[src/rtl/btn_event_pkg.sv]
// Shared types for the button gesture classifier.
//   btn_state_t : gesture FSM states
//   btn_event_t : gesture event kinds (used by the classifier and by scoreboards)
package btn_event_pkg;

  typedef enum logic [2:0] {
    IDLE,
    PRESSED,
    WAIT_GAP,
    LONG_HELD,
    SECOND_HELD
  } btn_state_t;

  typedef enum logic [2:0] {
    EV_NONE,
    EV_SHORT,
    EV_LONG,
    EV_DOUBLE,
    EV_REPEAT
  } btn_event_t;

endpackage

[src/rtl/edge_detect.sv]
// One-flop edge detector on an already-synchronous level.
// Ports:
//   clk, negated_reset : clock / async active-low reset
//   d                  : input level
//   rise, fall         : combinational edge strobes (d vs. previous-cycle d)
module edge_detect (
  input  logic clk,
  input  logic negated_reset,
  input  logic d,
  output logic rise,
  output logic fall
);

  logic d_q;

  // Previous-cycle copy of the level; cleared by reset so a held level re-fires rise.
  always_ff @(posedge clk or negedge negated_reset) begin
    if (!negated_reset) begin
      d_q <= 1'b0;
    end else begin
      d_q <= d;
    end
  end

  assign rise = d & ~d_q;
  assign fall = ~d & d_q;

endmodule

[src/rtl/button_event_classifier.sv]
// Classifies debounced button gestures into short / long / double press events,
// emitted as registered one-cycle pulses.
// Optional feature macro: BTN_REPEAT_EN (auto-repeat pulses while long-held).
// Ports:
//   clk, negated_reset : clock / async active-low reset
//   btn_level          : debounced, clk-synchronous button level (1 = pressed)
//   short_press        : pulse, single short press completed
//   long_press         : pulse, hold reached LONG_CYCLES
//   double_press       : pulse, second press started inside the gap
//   repeat_press       : pulse every REPEAT_CYCLES while long-held (0 without macro)
//   busy               : gesture in progress (state != IDLE)
module button_event_classifier
  import btn_event_pkg::*;
#(
  parameter int unsigned CNT_W         = 16,
  parameter int unsigned LONG_CYCLES   = 1000,
  parameter int unsigned GAP_CYCLES    = 250,
  parameter int unsigned REPEAT_CYCLES = 100
) (
  input  logic clk,
  input  logic negated_reset,
  input  logic btn_level,
  output logic short_press,
  output logic long_press,
  output logic double_press,
  output logic repeat_press,
  output logic busy
);

  // Terminal counts; the counter restarts at 0 on every state entry.
  localparam logic [CNT_W-1:0] LONG_LAST = CNT_W'(LONG_CYCLES - 2);
  localparam logic [CNT_W-1:0] GAP_LAST  = CNT_W'(GAP_CYCLES - 1);

  btn_state_t       state_q, state_d;
  logic [CNT_W-1:0] cnt_q, cnt_d;
  btn_event_t       ev_d;
  logic             rise, fall;

  edge_detect u_edge (
    .clk           (clk),
    .negated_reset (negated_reset),
    .d             (btn_level),
    .rise          (rise),
    .fall          (fall)
  );

  // Next-state, counter and event decode.
  always_comb begin
    state_d = state_q;
    cnt_d   = cnt_q;
    ev_d    = EV_NONE;
    case (state_q)
      IDLE: begin
        if (rise) begin
          state_d = PRESSED;
          cnt_d   = '0;
        end
      end
      PRESSED: begin
        cnt_d = cnt_q + CNT_W'(1);
        // Release beats the long threshold when both land together.
        if (fall) begin
          state_d = WAIT_GAP;
          cnt_d   = '0;
        end else if (cnt_q == LONG_LAST) begin
          state_d = LONG_HELD;
          cnt_d   = '0;
          ev_d    = EV_LONG;
        end
      end
      WAIT_GAP: begin
        cnt_d = cnt_q + CNT_W'(1);
        // A second press on the timeout cycle still counts as double.
        if (rise) begin
          state_d = SECOND_HELD;
          cnt_d   = '0;
          ev_d    = EV_DOUBLE;
        end else if (cnt_q == GAP_LAST) begin
          state_d = IDLE;
          cnt_d   = '0;
          ev_d    = EV_SHORT;
        end
      end
      LONG_HELD: begin
        if (fall) begin
          state_d = IDLE;
          cnt_d   = '0;
        end
`ifdef BTN_REPEAT_EN
        // Counter doubles as the auto-repeat period timer.
        else if (cnt_q == CNT_W'(REPEAT_CYCLES - 1)) begin
          cnt_d = '0;
          ev_d  = EV_REPEAT;
        end else begin
          cnt_d = cnt_q + CNT_W'(1);
        end
`endif
      end
      SECOND_HELD: begin
        if (fall) begin
          state_d = IDLE;
          cnt_d   = '0;
        end
      end
      default: begin
        state_d = IDLE;
        cnt_d   = '0;
      end
    endcase
  end

  // State, counter and registered outputs.
  always_ff @(posedge clk or negedge negated_reset) begin
    if (!negated_reset) begin
      state_q      <= IDLE;
      cnt_q        <= '0;
      short_press  <= 1'b0;
      long_press   <= 1'b0;
      double_press <= 1'b0;
      busy         <= 1'b0;
    end else begin
      state_q      <= state_d;
      cnt_q        <= cnt_d;
      short_press  <= (ev_d == EV_SHORT);
      long_press   <= (ev_d == EV_LONG);
      double_press <= (ev_d == EV_DOUBLE);
      busy         <= (state_d != IDLE);
    end
  end

`ifdef BTN_REPEAT_EN
  always_ff @(posedge clk or negedge negated_reset) begin
    if (!negated_reset) begin
      repeat_press <= 1'b0;
    end else begin
      repeat_press <= (ev_d == EV_REPEAT);
    end
  end
`else
  assign repeat_press = 1'b0;

  logic unused_repeat_cycles_c;
  assign unused_repeat_cycles_c = (REPEAT_CYCLES == 0);
`endif

endmodule

[config.mk]
export PLATFORM = asap7
export DESIGN_NAME = button_event_classifier
export DESIGN_NICKNAME = d
export VERILOG_FILES = /design/src/rtl/btn_event_pkg.sv /design/src/rtl/edge_detect.sv /design/src/rtl/button_event_classifier.sv
export SDC_FILE = /design/constraint.sdc
export NUM_CORES = 1
export LEC_CHECK = 0
export BUFFER_PORTS_ARGS = -buffer_cell BUFx2_ASAP7_75t_R
export CAP_MARGIN = 20
export CELL_PAD_IN_SITES_DETAIL_PLACEMENT = 1
export CELL_PAD_IN_SITES_GLOBAL_PLACEMENT = 2
export CORE_MARGIN = 2.5
export CORE_UTILIZATION = 41
export CORNER = TC
export DETAILED_ROUTE_END_ITERATION = 7
export PLACE_DENSITY = 0.82
export SLEW_MARGIN = 15
export SYNTH_ARGS = -nofsm -noshare
export SYNTH_HDL_FRONTEND = slang
export SYNTH_SLANG_ARGS = --single-unit
[constraint.sdc]
# times in ps, capacitances in fF
create_clock -name clk -period 410 [get_ports clk]
set_clock_uncertainty 5 [all_clocks]
set_input_delay 20.5 -clock clk [delete_from_list [all_inputs] [get_ports clk]]
set_output_delay 20.5 -clock clk [all_outputs]
set_load 1 [all_outputs]
# Word level (Yosys, flattened, before mapping)
# Cells that the tools add are included.
# totals
wordCells	46
inputBits	3
out_inout_bits	5
regBits	24
# op_classes
eq_ne	11
n_addsub	1
bitwise	4
n_mux	19
n_reduce_logical	4
# ops
op	count
$mux 16	6
$pmux 16 s4	1
$mux 3	6
$add 16x1->16 const B	1
$eq 16x10->1 const B	1
$eq 16x8->1 const B	1
$eq 3x2->1 const B	4
$pmux 3 s4	1
$eq 3x1->1 const B	2
$mux 2	3
$pmux 2 s2	1
$eq 3x3->1 const B	1
$logic_not 3->1	1
$reduce_bool 3->1	1
$and 1x1->1	2
$ne 2x1->1 const B	1
$ne 2x2->1 const B	1
$not 1->1	2
$reduce_and 2->1	1
$reduce_or 2->1	1
$mux 1	1

# Logic depth before layout (Yosys ltp)
# Gate-level depths: netlist of the first run.
# logic_depth
ltp_word	5
ltp_mapped	7
depth_no_buf	5

# By module
# A second synthesis of the first run with hierarchy kept.
# unflattened
cells_unflattened	151
hier_area_um2	21.243
# modules_own_cells
mod	area_per_inst_um2	instances	cells_each	seq_area_each_um2
button_event_classifier	20.587	1	147	8.719
edge_detect	0.656	1	4	0.379

# Worst setup path after synthesis of the first run
# Ideal clock, no wire load.
# synth_timing
path_type	register to register
start	reg cnt_q[7]
end	reg cnt_q[11]
n_path_buf	1
setup_slack_ps	74.8
arrival_ps	321.7
synth_period_minus_slack_ps	335.2
path_stages_with_launch	7
t_required_ps	396.5
setup_ps	8.5
path_cell_list	DFFASRHQNx1 OR5x1 OR5x1 OA21x2 OR3x2 BUFx6f OA211x2
# synth_via
elab_chain_len	4
word_cells_on_any_way	8
classes_between	add/sub: 1; eq/ne: 2; mux: 5
# synth_lines
element	line	source
from (decl)	button_event_classifier.sv:35	logic [CNT_W-1:0] cnt_q, cnt_d;
from (signal assigned)	button_event_classifier.sv:123	cnt_q <= cnt_d;
$add 16x1->16, or another cell as far along	button_event_classifier.sv:60, button_event_classifier.sv:72	
$mux 16, on equally long branches	button_event_classifier.sv:65, button_event_classifier.sv:78	
$mux 16, on equally long branches	button_event_classifier.sv:62, button_event_classifier.sv:74	
$pmux 16 s4 (*)	button_event_classifier.sv:52	case (state_q)
# Every way passes the cells marked *; elsewhere a longest branch is shown, timed or not.
# A chain may end at the register's enable or synchronous reset.

# Final worst setup path of the first run
# layout_timing
start	reg cnt_q[7]
end	reg cnt_q[5]
# layout_via
elab_chain_len	4
word_cells_on_any_way	7
classes_between	eq/ne: 2; mux: 5
# layout_lines
element	line
$eq 16x10->1 / $eq 16x8->1 (equally long branches)	button_event_classifier.sv:65, button_event_classifier.sv:78
$mux 16, on equally long branches	button_event_classifier.sv:65, button_event_classifier.sv:78
$mux 16, on equally long branches	button_event_classifier.sv:62, button_event_classifier.sv:74
$pmux 16 s4 (*)	button_event_classifier.sv:52
# Marked as above.

==> impl_results.md, run 1 <==
* Data arrival time of the worst path at 402 ps
* Max layer used: M5
* Critical Path, Cell by Cell: OR5x1, OR5x1, OA21x2, OR3x2, OA211x2
* Critical Path Source Type: register
* Final Hold Fails at 0
* First-pass GRT wire length at 657 um
* Via-per-instance ratio at 6.50
* Top cell type's share of synthesized area at 43.5%
* Number of DRC markers in iteration 0 at 34
* Adder-cell share of the synthesized area at 0%
* Sequential share of power at 37.8%
* Ports at 8
* Hold Slack at 4.17 ps
* Leak pwr at 15.6 nW
* Die area at 147 um2
* Synthesized area per cell at 0.141 um2
* DR WL M4 at 25 um
* Final TNS setup at 0 ps
* Largest net degree at the start of global routing at 25
* CP Max Fanout at 16
* Top post-synthesis cells by count: 24 x DFFASRHQNx1, 19 x INVx1, 12 x AND3x1, 10 x OAI21x1, 9 x OA211x2
* Critical path buffer and inverter count at 0
* Status: finished clean
* Residual DRC count at 0
* Cell taking the most area after synthesis: DFFASRHQNx1
* Placed instance count at 219
* Grt total ovfl at 0
* Count leader, synth: DFFASRHQNx1
* Dpl ws at 58.1 ps
* Layout cell share with drive strength beyond 1 at 27.7%
* CTS Buf Count at 3
* Asr flop ratio synth at 100%
* DP HPWL at 305 um
* CTS tree: built
* Peak VDD IR at 1.81 mV
* Final Net Count at 181
* Layout area overhead at 13.7%
* Hold WC Path Type: in2async
* Die height at 12.1 um
* Placer Congestion at 0.497
* Root Buffer: BUFx2
* RSZ-0062 raised after global routing: no
* Number of clock sinks at 24
* Routed WL at 398 um
* CTS H-tree lvls at 1
* Area of the mapped netlist at 20.9 um2
* Crit-path leading delay family: simple AND/OR/NAND/NOR gates
* Core area at 47.7 um2
* Fin crit period at 360 ps
* DIE WIDTH at 12.1 um
* XOR/XNOR Fraction of Synth Area at 2.30%
* Synth area leaders: DFFASRHQNx1 44%, OAI21x1 5.6%, AND3x1 5.0%, OA211x2 5.0%, INVx1 4.0%
* Simple-Gate Fraction of Synth Area at 25.3%
* IO buf count at 6
* Seq cells post-synth at 24
* GRT Overall Usage at 3.29%
* Critical path origin: cnt_q[7]
* Final-report setup violation count at 0
* P_sw at 71.2 uW
* Top FF cell, synth: DFFASRHQNx1
* WL M3 at 201 um
* Diode count at 0
* Fillers at 316
* Post-synthesis sequential area ratio at 43.5%
* Vias after detailed routing at 1,475
* Internal Power at 105 uW
* DRT Pass-1 Iters at 4
* Pwr/cell area at 7400 mW/mm2
* FP Rows at 25
* Skew-Pair Late Insertion Delay at 49 ps
* Antenna Nets Post-Route at 0
* Slowest CP cell: DFFASRHQNx1
* Cells after Synth at 148
* Final Instance Count excl. Fillers at 227
* Largest family of logic cells by synthesized area: simple AND/OR/NAND/NOR gates
* Clk pwr share at 20.7%
* Compound-Gate Fraction of Synth Area at 20.2%
* Vias in the first global route at 1,383
* M2 WL at 165 um
* Wire per inst at 1.75 um
* Endpoint class of the critical path: register
* Sw Share at 40.4%
* YS warnings at 1
* Slowest stage delay, CP at 89 ps
* CP required at 452 ps
* Max Fclk at 2770 MHz
* Setup ws final at 49.5 ps
* Max-slew violations at 0
* Tcrit/Tclk final at 87.9%
* CTS max path bufs at 2
* Cell mode on critical path: OR5x1
* Worst R2R Setup Slack at 50 ps
* Slew margin rel. at 59.4%
* Max-Cap Viols at 0
* Reg2Reg Launch Point: cnt_q[7]
* Worst-path clk slew at 42 ps
* Critical path class: reg2reg
* Initial core utilization at 43.8%
* Comb pwr share at 41.4%
* Worst slew pin tran at 130 ps
* Synth cell types at 29
-- metrics by stage --
step                util [%]  cell area [um2]  total power [mW]
floorplan                  -             21.9             0.137
global placement        48.4             23.1             0.139
detailed placement      48.4             23.1             0.141
CTS                     49.8             23.8             0.177
global route            49.8             23.8             0.184
finish                  49.8             23.8             0.176
-- repair_timing --
item                                   in CTS  in global routing
setup buffers                               0                  0
hold buffers                                4                  0
resized for setup                           0                  0
setup endpoints to repair                   0                  0
endpoints found under the hold margin      25                  0
-- tightest hold or removal path, stage by stage --
cell   delay [ps]
BUFx2          13
BUFx2          15
BUFx2          51
-- logic make-up (layout without fill, tap and decap cells) --
family	after synthesis	count (layout)
AND/OR/NAND/NOR	56	56
buffers and inverters	29	35
AO/OA/AOI/OAI	34	34
XOR/XNOR	3	3
flip-flops	24	24
other	2	25
-- sequential cells by signal (all words and copies together) (netlist names) --
signal / flops
busy: 1
cnt_q: 16
double_press: 1
long_press: 1
short_press: 1
state_q: 3
u_edge.d_q: 1
-- power by group through the flow --
stage          combinational [mW]  clock, mW  sequential (mW)
4_1_cts                    0.0732     0.0372           0.0665
6_report                   0.0729     0.0365           0.0666
2_1_floorplan              0.0730          0           0.0640
3_3_place_gp               0.0710          0           0.0681
3_5_place_dp               0.0726          0           0.0682
5_1_grt                    0.0772     0.0388           0.0675
-- cell usage in the layout (no fill, tap or decap), types with 2 or more instances in the layout --
master / synthesis / layout
AND4x1: 5 / 5
AO21x1: 3 / 3
OA211x2: 9 / 9
XNOR2x2: 3 / 3
OA21x2: 5 / 5
OR2x2: 4 / 4
AND3x1: 12 / 12
AND2x2: 7 / 7
AO31x2: 3 / 3
NAND2x1: 5 / 5
INVx1: 19 / 19
OR5x1: 2 / 2
OAI21x1: 10 / 10
NOR3x1: 2 / 2
OR4x1: 5 / 5
BUFx2: 7 / 13
NOR2x1: 5 / 5
TIEHIx1: 1 / 24
DFFASRHQNx1: 24 / 24
BUFx3: 1 / 2
OR3x1: 7 / 7
-- per-layer routing --
metal  GRT usage (%)  up-vias
M4             0.936        6
M3              6.94       62
M6                 0        0
M5             0.436        0
M7                 0        -
M1                 -      546
M2              7.41      861
-- cell type report --
type | count | area, um2 | share of cell area [%]
clock buffers | 4 | 0.394 | 1.66
inverters | 19 | 0.831 | 3.49
multi-input cells | 93 | 10.0 | 42.1
flip-flops and latches | 24 | 9.10 | 38.3
well taps | 50 | 1.46 | 6.13
tie cells | 25 | 1.09 | 4.60
repair buffers | 12 | 0.904 | 3.80
-- final timing paths --
check                      cells after the start          to
max in group asynchronous                      3    cnt_q[4]
setup reg to reg                               5    cnt_q[5]
setup / recovery                               5    cnt_q[5]
hold reg to reg                                2    cnt_q[2]
min in group clk                               3  u_edge.d_q
hold / removal                                 3   cnt_q[10]
Power figures use the tool's default switching activity.
==> run 2, diff against run 1 <==
--- a/config.mk
+++ b/config.mk
@@ -12,6 +12,6 @@
 export CORE_MARGIN = 2.5
-export CORE_UTILIZATION = 41
+export CORE_UTILIZATION = 45
 export CORNER = TC
 export DETAILED_ROUTE_END_ITERATION = 7
-export PLACE_DENSITY = 0.82
+export PLACE_DENSITY_LB_ADDON = 0.25
 export SLEW_MARGIN = 15
==> constraint.sdc (replaced) <==
# times in ps, capacitances in fF
create_clock -name clk -period 450 [get_ports clk]
set_clock_uncertainty 5 [all_clocks]
set_input_delay 112.5 -clock clk [delete_from_list [all_inputs] [get_ports clk]]
set_output_delay 112.5 -clock clk [all_outputs]
set_load 1 [all_outputs]
==> impl_results.md, run 2 (synthesis gave the netlist of run 1 again) <==
* Initial core utilization at 47.8%
* Largest reg by FF count: cnt_q
* Final-report setup violation count at 0
* Diode count at 0
* Hold path cells at 1
* Max-Cap Viols at 0
* Critical path class: reg2reg
* Skew-Pair Late Insertion Delay at 49 ps
* GRT Overall Usage at 3.49%
* P_sw at 64.8 uW
* Final Net Count at 175
* Grt total ovfl at 0
* Commonest cells after routing, fill and taps aside: 24 x DFFASRHQNx1, 24 x TIEHIx1, 19 x INVx1, 12 x AND3x1, 10 x OAI21x1
* Overall Power at 152 uW
* Number of DRC markers in iteration 0 at 12
* Status: finished clean
* Die area at 140 um2
* Worst slew pin tran at 128 ps
* Area occupied by multi-input gates at 10.0 um2
* RSZ-0062 raised after global routing: no
* Fillers at 311
* Largest net degree at the start of global routing at 25
* CP required at 492 ps
* Residual DRC count at 0
* Layout cell share with drive strength beyond 1 at 24.7%
* Largest registers: cnt_q: 16 flops, state_q: 3 flops
* R2R depth at 5
* Data arrival time of the worst path at 407 ps
* Placer Congestion at 0.483
* Core area at 43.7 um2
* Die height at 11.8 um
* CP Max Fanout at 16
* Critical Path Source Type: register
* Post_cts resized at 0
* Root Buffer: BUFx2
* Storage element area at 9.10 um2
* Largest register FFs at 16
* Vias in the first global route at 1,303
* Sequential share of power at 40.1%
* Vias after detailed routing at 1,365
* Sw Share at 42.5%
* CTS H-tree lvls at 1
* Routed WL at 395 um
* DIE WIDTH at 11.8 um
* Layout area overhead at 10.4%
* Hold WC Path Type: in2reg
* Worst-path clk slew at 38 ps
* Leak pwr at 14.7 nW
* DP HPWL at 301 um
* Final TNS setup at 0 ps
* Antenna Nets Post-Route at 0
* IO buf count at 6
* Internal Power at 87.7 uW
* CTS max path bufs at 2
* Pwr/cell area at 6610 mW/mm2
* Endpoint class of the critical path: register
* Post-CTS Setup Bufs at 0
* DRT Pass-1 Iters at 2
* Clk pwr share at 16.5%
* CTS Buf Count at 3
* Comb pwr share at 43.4%
* First-pass GRT wire length at 636 um
* Number of clock sinks at 24
* Slew margin rel. at 60.0%
* Ports at 8
* FP Rows at 24
* Tcrit/Tclk final at 81.2%
* Peak VDD IR at 1.31 mV
* Max Fclk at 2740 MHz
* Via-per-instance ratio at 6.26
* Wire per inst at 1.81 um
* Final Hold Fails at 0
* CTS tree: built
* Max-slew violations at 0
* Cts hold-fix bufs at 0
* Fin crit period at 365 ps
-- run 2: cell types whose count changed in the layout (fill, tap and decap cells not counted) --
| cell | before | now |
|---|---|---|
| BUFx2 | 13 | 9 |
| BUFx3 | 2 | 0 |
| BUFx8 | 1 | 0 |
-- run 2: critical path, stage by stage (launching register included) --
cell         delay [ps]
DFFASRHQNx1          93
OR5x1                68
OR5x1                57
OA21x2               29
OR3x2                53
OA211x2              52
-- run 2: layout make-up --
class                           count  area share, %
Multi-Input combinational cell     93           43.3
Sequential cell                    24           39.4
Tap cell                           48           6.06
Tie cell                           25           4.74
Inverter                           19           3.60
Timing Repair Buffer                6           1.90
Clock buffer                        3          0.948
-- run 2: path summary, 6_finish.rpt --
kind	startpoint	endpoint	slack [ps]
worst min-delay path	btn_level	u_edge.d_q	63
min in group asynchronous	negated_reset	cnt_q[13]	67
worst max-delay path	cnt_q[3]	cnt_q[9]	85
worst min register to register	cnt_q[1]	cnt_q[2]	71
worst max register to register	cnt_q[3]	cnt_q[9]	85
max in group asynchronous	negated_reset	u_edge.d_q	347
-- run 2: per-stage QoR --
stage / instance area, um2 / utilization [%] / cells / setup WS [ps] / hold WS, ps
4_1_cts: 23.1 / 52.8 / 218 / 87.0 / 61.6
3_3_place_gp: 22.9 / 52.3 / 215 / 92.6 / 70.6
3_5_place_dp: 22.9 / 52.3 / 215 / 93.1 / 73.2
5_1_grt: 23.1 / 52.8 / 218 / 76.0 / 60.7
6_report: 23.1 / 52.8 / 218 / 84.7 / 63.0
2_1_floorplan: 21.9 / - / 171 / 115 / 65.8
-- run 2: routing by layer --
layer	GRT usage, %	wire, um	vias to the layer above
M7	0	0	-
M6	0	0	0
M5	0.709	5	0
M4	1.01	27	6
M3	6.80	193	62
M2	8.38	169	764
M1	-	-	533
-- run 2: power by group through the flow --
stage / combinational, mW / sequential (mW) / clock [mW]
floorplan: 0.0665 / 0.0584 / 0
global placement: 0.0643 / 0.0622 / 0
detailed placement: 0.0662 / 0.0626 / 0
CTS: 0.0665 / 0.0610 / 0.0259
global route: 0.0700 / 0.0618 / 0.0269
finish: 0.0662 / 0.0611 / 0.0252
==> run 3, diff against run 2 <==
- CORE_UTILIZATION: 45 -> 41
- clock period: 450 -> 360 ps (I/O delays scaled with it)
==> impl_results.md, run 3 (synthesis gave the netlist of run 1 again) <==
* Max-Cap Viols at 0
* Largest register FFs at 16
* Final TNS setup at 0 ps
* Critical Path, Cell by Cell: OR5x1, OR5x1, OA21x2, OR3x2, OA211x2
* Slowest stage delay, CP at 72 ps
* Data arrival time of the worst path at 365 ps
* Vias in the first global route at 1,298
* Vias after detailed routing at 1,378
* Final Hold Fails at 0
* Die area at 147 um2
* Final-report setup violation count at 0
* Clk pwr share at 20.9%
* CTS Buf Count at 3
* Comb pwr share at 40.8%
* Layout cell share with drive strength beyond 1 at 27.7%
* Critical path class: reg2reg
* Fin crit period at 323 ps
* Reg2Reg Launch Point: cnt_q[5]
* Routed WL at 371 um
* Largest reg by FF count: cnt_q
* Hold wc startpoint: btn_level
* Fillers at 340
* Critical path buffer and inverter count at 0
* Number of clock sinks at 24
* Critical path origin: cnt_q[5]
* Slowest CP cell: DFFASRHQNx1
* Placer Congestion at 0.505
* Hold path cells at 1
* Root Buffer: BUFx2
* Worst-path clk slew at 40 ps
* Cell mode on critical path: OR5x1
* Die height at 12.1 um
* Skew-Pair Late Insertion Delay at 49 ps
* Max Fclk at 3090 MHz
* Tcrit/Tclk final at 89.8%
* Layout area overhead at 14.0%
* Worst slew pin tran at 127 ps
* CTS H-tree lvls at 1
* CTS max path bufs at 2
* Antenna Nets Post-Route at 0
* CP required at 402 ps
* Sw Share at 40.0%
* Worst R2R Setup Slack at 37 ps
* Commonest cells after routing, fill and taps aside: 24 x DFFASRHQNx1, 24 x TIEHIx1, 19 x INVx1, 12 x AND3x1, 10 x OAI21x1
* Hold WC Path Type: in2reg
* Initial core utilization at 43.8%
* Via-per-instance ratio at 6.07
* Wire per inst at 1.63 um
* FP Rows at 25
* GRT Overall Usage at 3.15%
* Sequential share of power at 38.3%
* RR Endpoint: cnt_q[7]
* Grt total ovfl at 0
* DP HPWL at 295 um
* Core area at 47.7 um2
* Post_cts resized at 0
* Leak pwr at 16.2 nW
* Final Util at 49.9%
* RSZ-0062 raised after global routing: no
* Internal Power at 119 uW
* R2R depth at 5
* Endpoint, Worst Hold: u_edge.d_q
* Residual DRC count at 0
* Ports at 8
* Final Net Count at 181
* Post-CTS Setup Bufs at 0
* First-pass GRT wire length at 628 um
* DRT Pass-1 Iters at 2
* IO buf count at 6
* Peak VDD IR at 1.75 mV
* P_sw at 79.4 uW
* Largest net degree at the start of global routing at 25
* Pwr/cell area at 8310 mW/mm2
* Hold Slack at 38.6 ps
* Endpoint class of the critical path: register
* CP Max Fanout at 16
* Cts hold-fix bufs at 0
* Largest registers: cnt_q: 16 flops, state_q: 3 flops
* CTS tree: built
* Critical Path Source Type: register
* Crit-path leading delay family: simple AND/OR/NAND/NOR gates
* Number of DRC markers in iteration 0 at 45
* Status: finished clean
* Max-slew violations at 0
* Slew margin rel. at 60.4%
* Diode count at 0
* DIE WIDTH at 12.1 um
-- run 3: per-layer routing --
metal / GRT usage, % / part of all wire, % / vias to the layer above / wire length (um)
M1: - / - / 546 / -
M2: 7.97 / 47 / 789 / 175
M3: 5.75 / 47 / 37 / 173
M4: 0.802 / 4.0 / 6 / 15
M5: 0.764 / 1.9 / 0 / 7
M6: 0 / 0 / 0 / 0
M7: 0 / 0 / - / 0
-- run 3: per-stage QoR --
step                      total power [mW]  area [um2]  setup slack (ps)  cells
after detailed placement             0.159        23.4              27.9    223
after global routing                 0.208        23.8              31.9    227
final                                0.198        23.8              36.8    227
after CTS                            0.200        23.8              39.7    227
after floorplan                      0.156        21.9              24.8    171
after global placement               0.158        23.4              35.4    223
-- run 3: cell type report --
| class | instances | area [um2] | area share [%] |
|---|---|---|---|
| well taps | 50 | 1.46 | 6.12 |
| flip-flops and latches | 24 | 9.10 | 38.2 |
| repair buffers | 12 | 0.962 | 4.04 |
| multi-input cells | 93 | 10.0 | 42.0 |
| clock buffers | 4 | 0.394 | 1.65 |
| inverters | 19 | 0.831 | 3.49 |
| tie cells | 25 | 1.09 | 4.59 |
-- run 3: worst max-delay path by stage --
stage	to	slack [ps]	depth (start not counted)
2_1_floorplan	cnt_q[11]	25	6
3_3_place_gp	cnt_q[5]	35	6
3_5_place_dp	cnt_q[5]	28	6
4_1_cts	cnt_q[9]	40	5
5_1_grt	cnt_q[7]	32	5
6_report	cnt_q[7]	37	5
-- run 3: power by group through the flow --
stage                     clock network [mW]  registers, mW  logic, mW
after CTS                             0.0428         0.0758     0.0812
after detailed placement                   0         0.0775     0.0811
after global routing                  0.0451         0.0766     0.0860
final                                 0.0414         0.0758     0.0809
after global placement                     0         0.0776     0.0805
after floorplan                            0         0.0729     0.0832
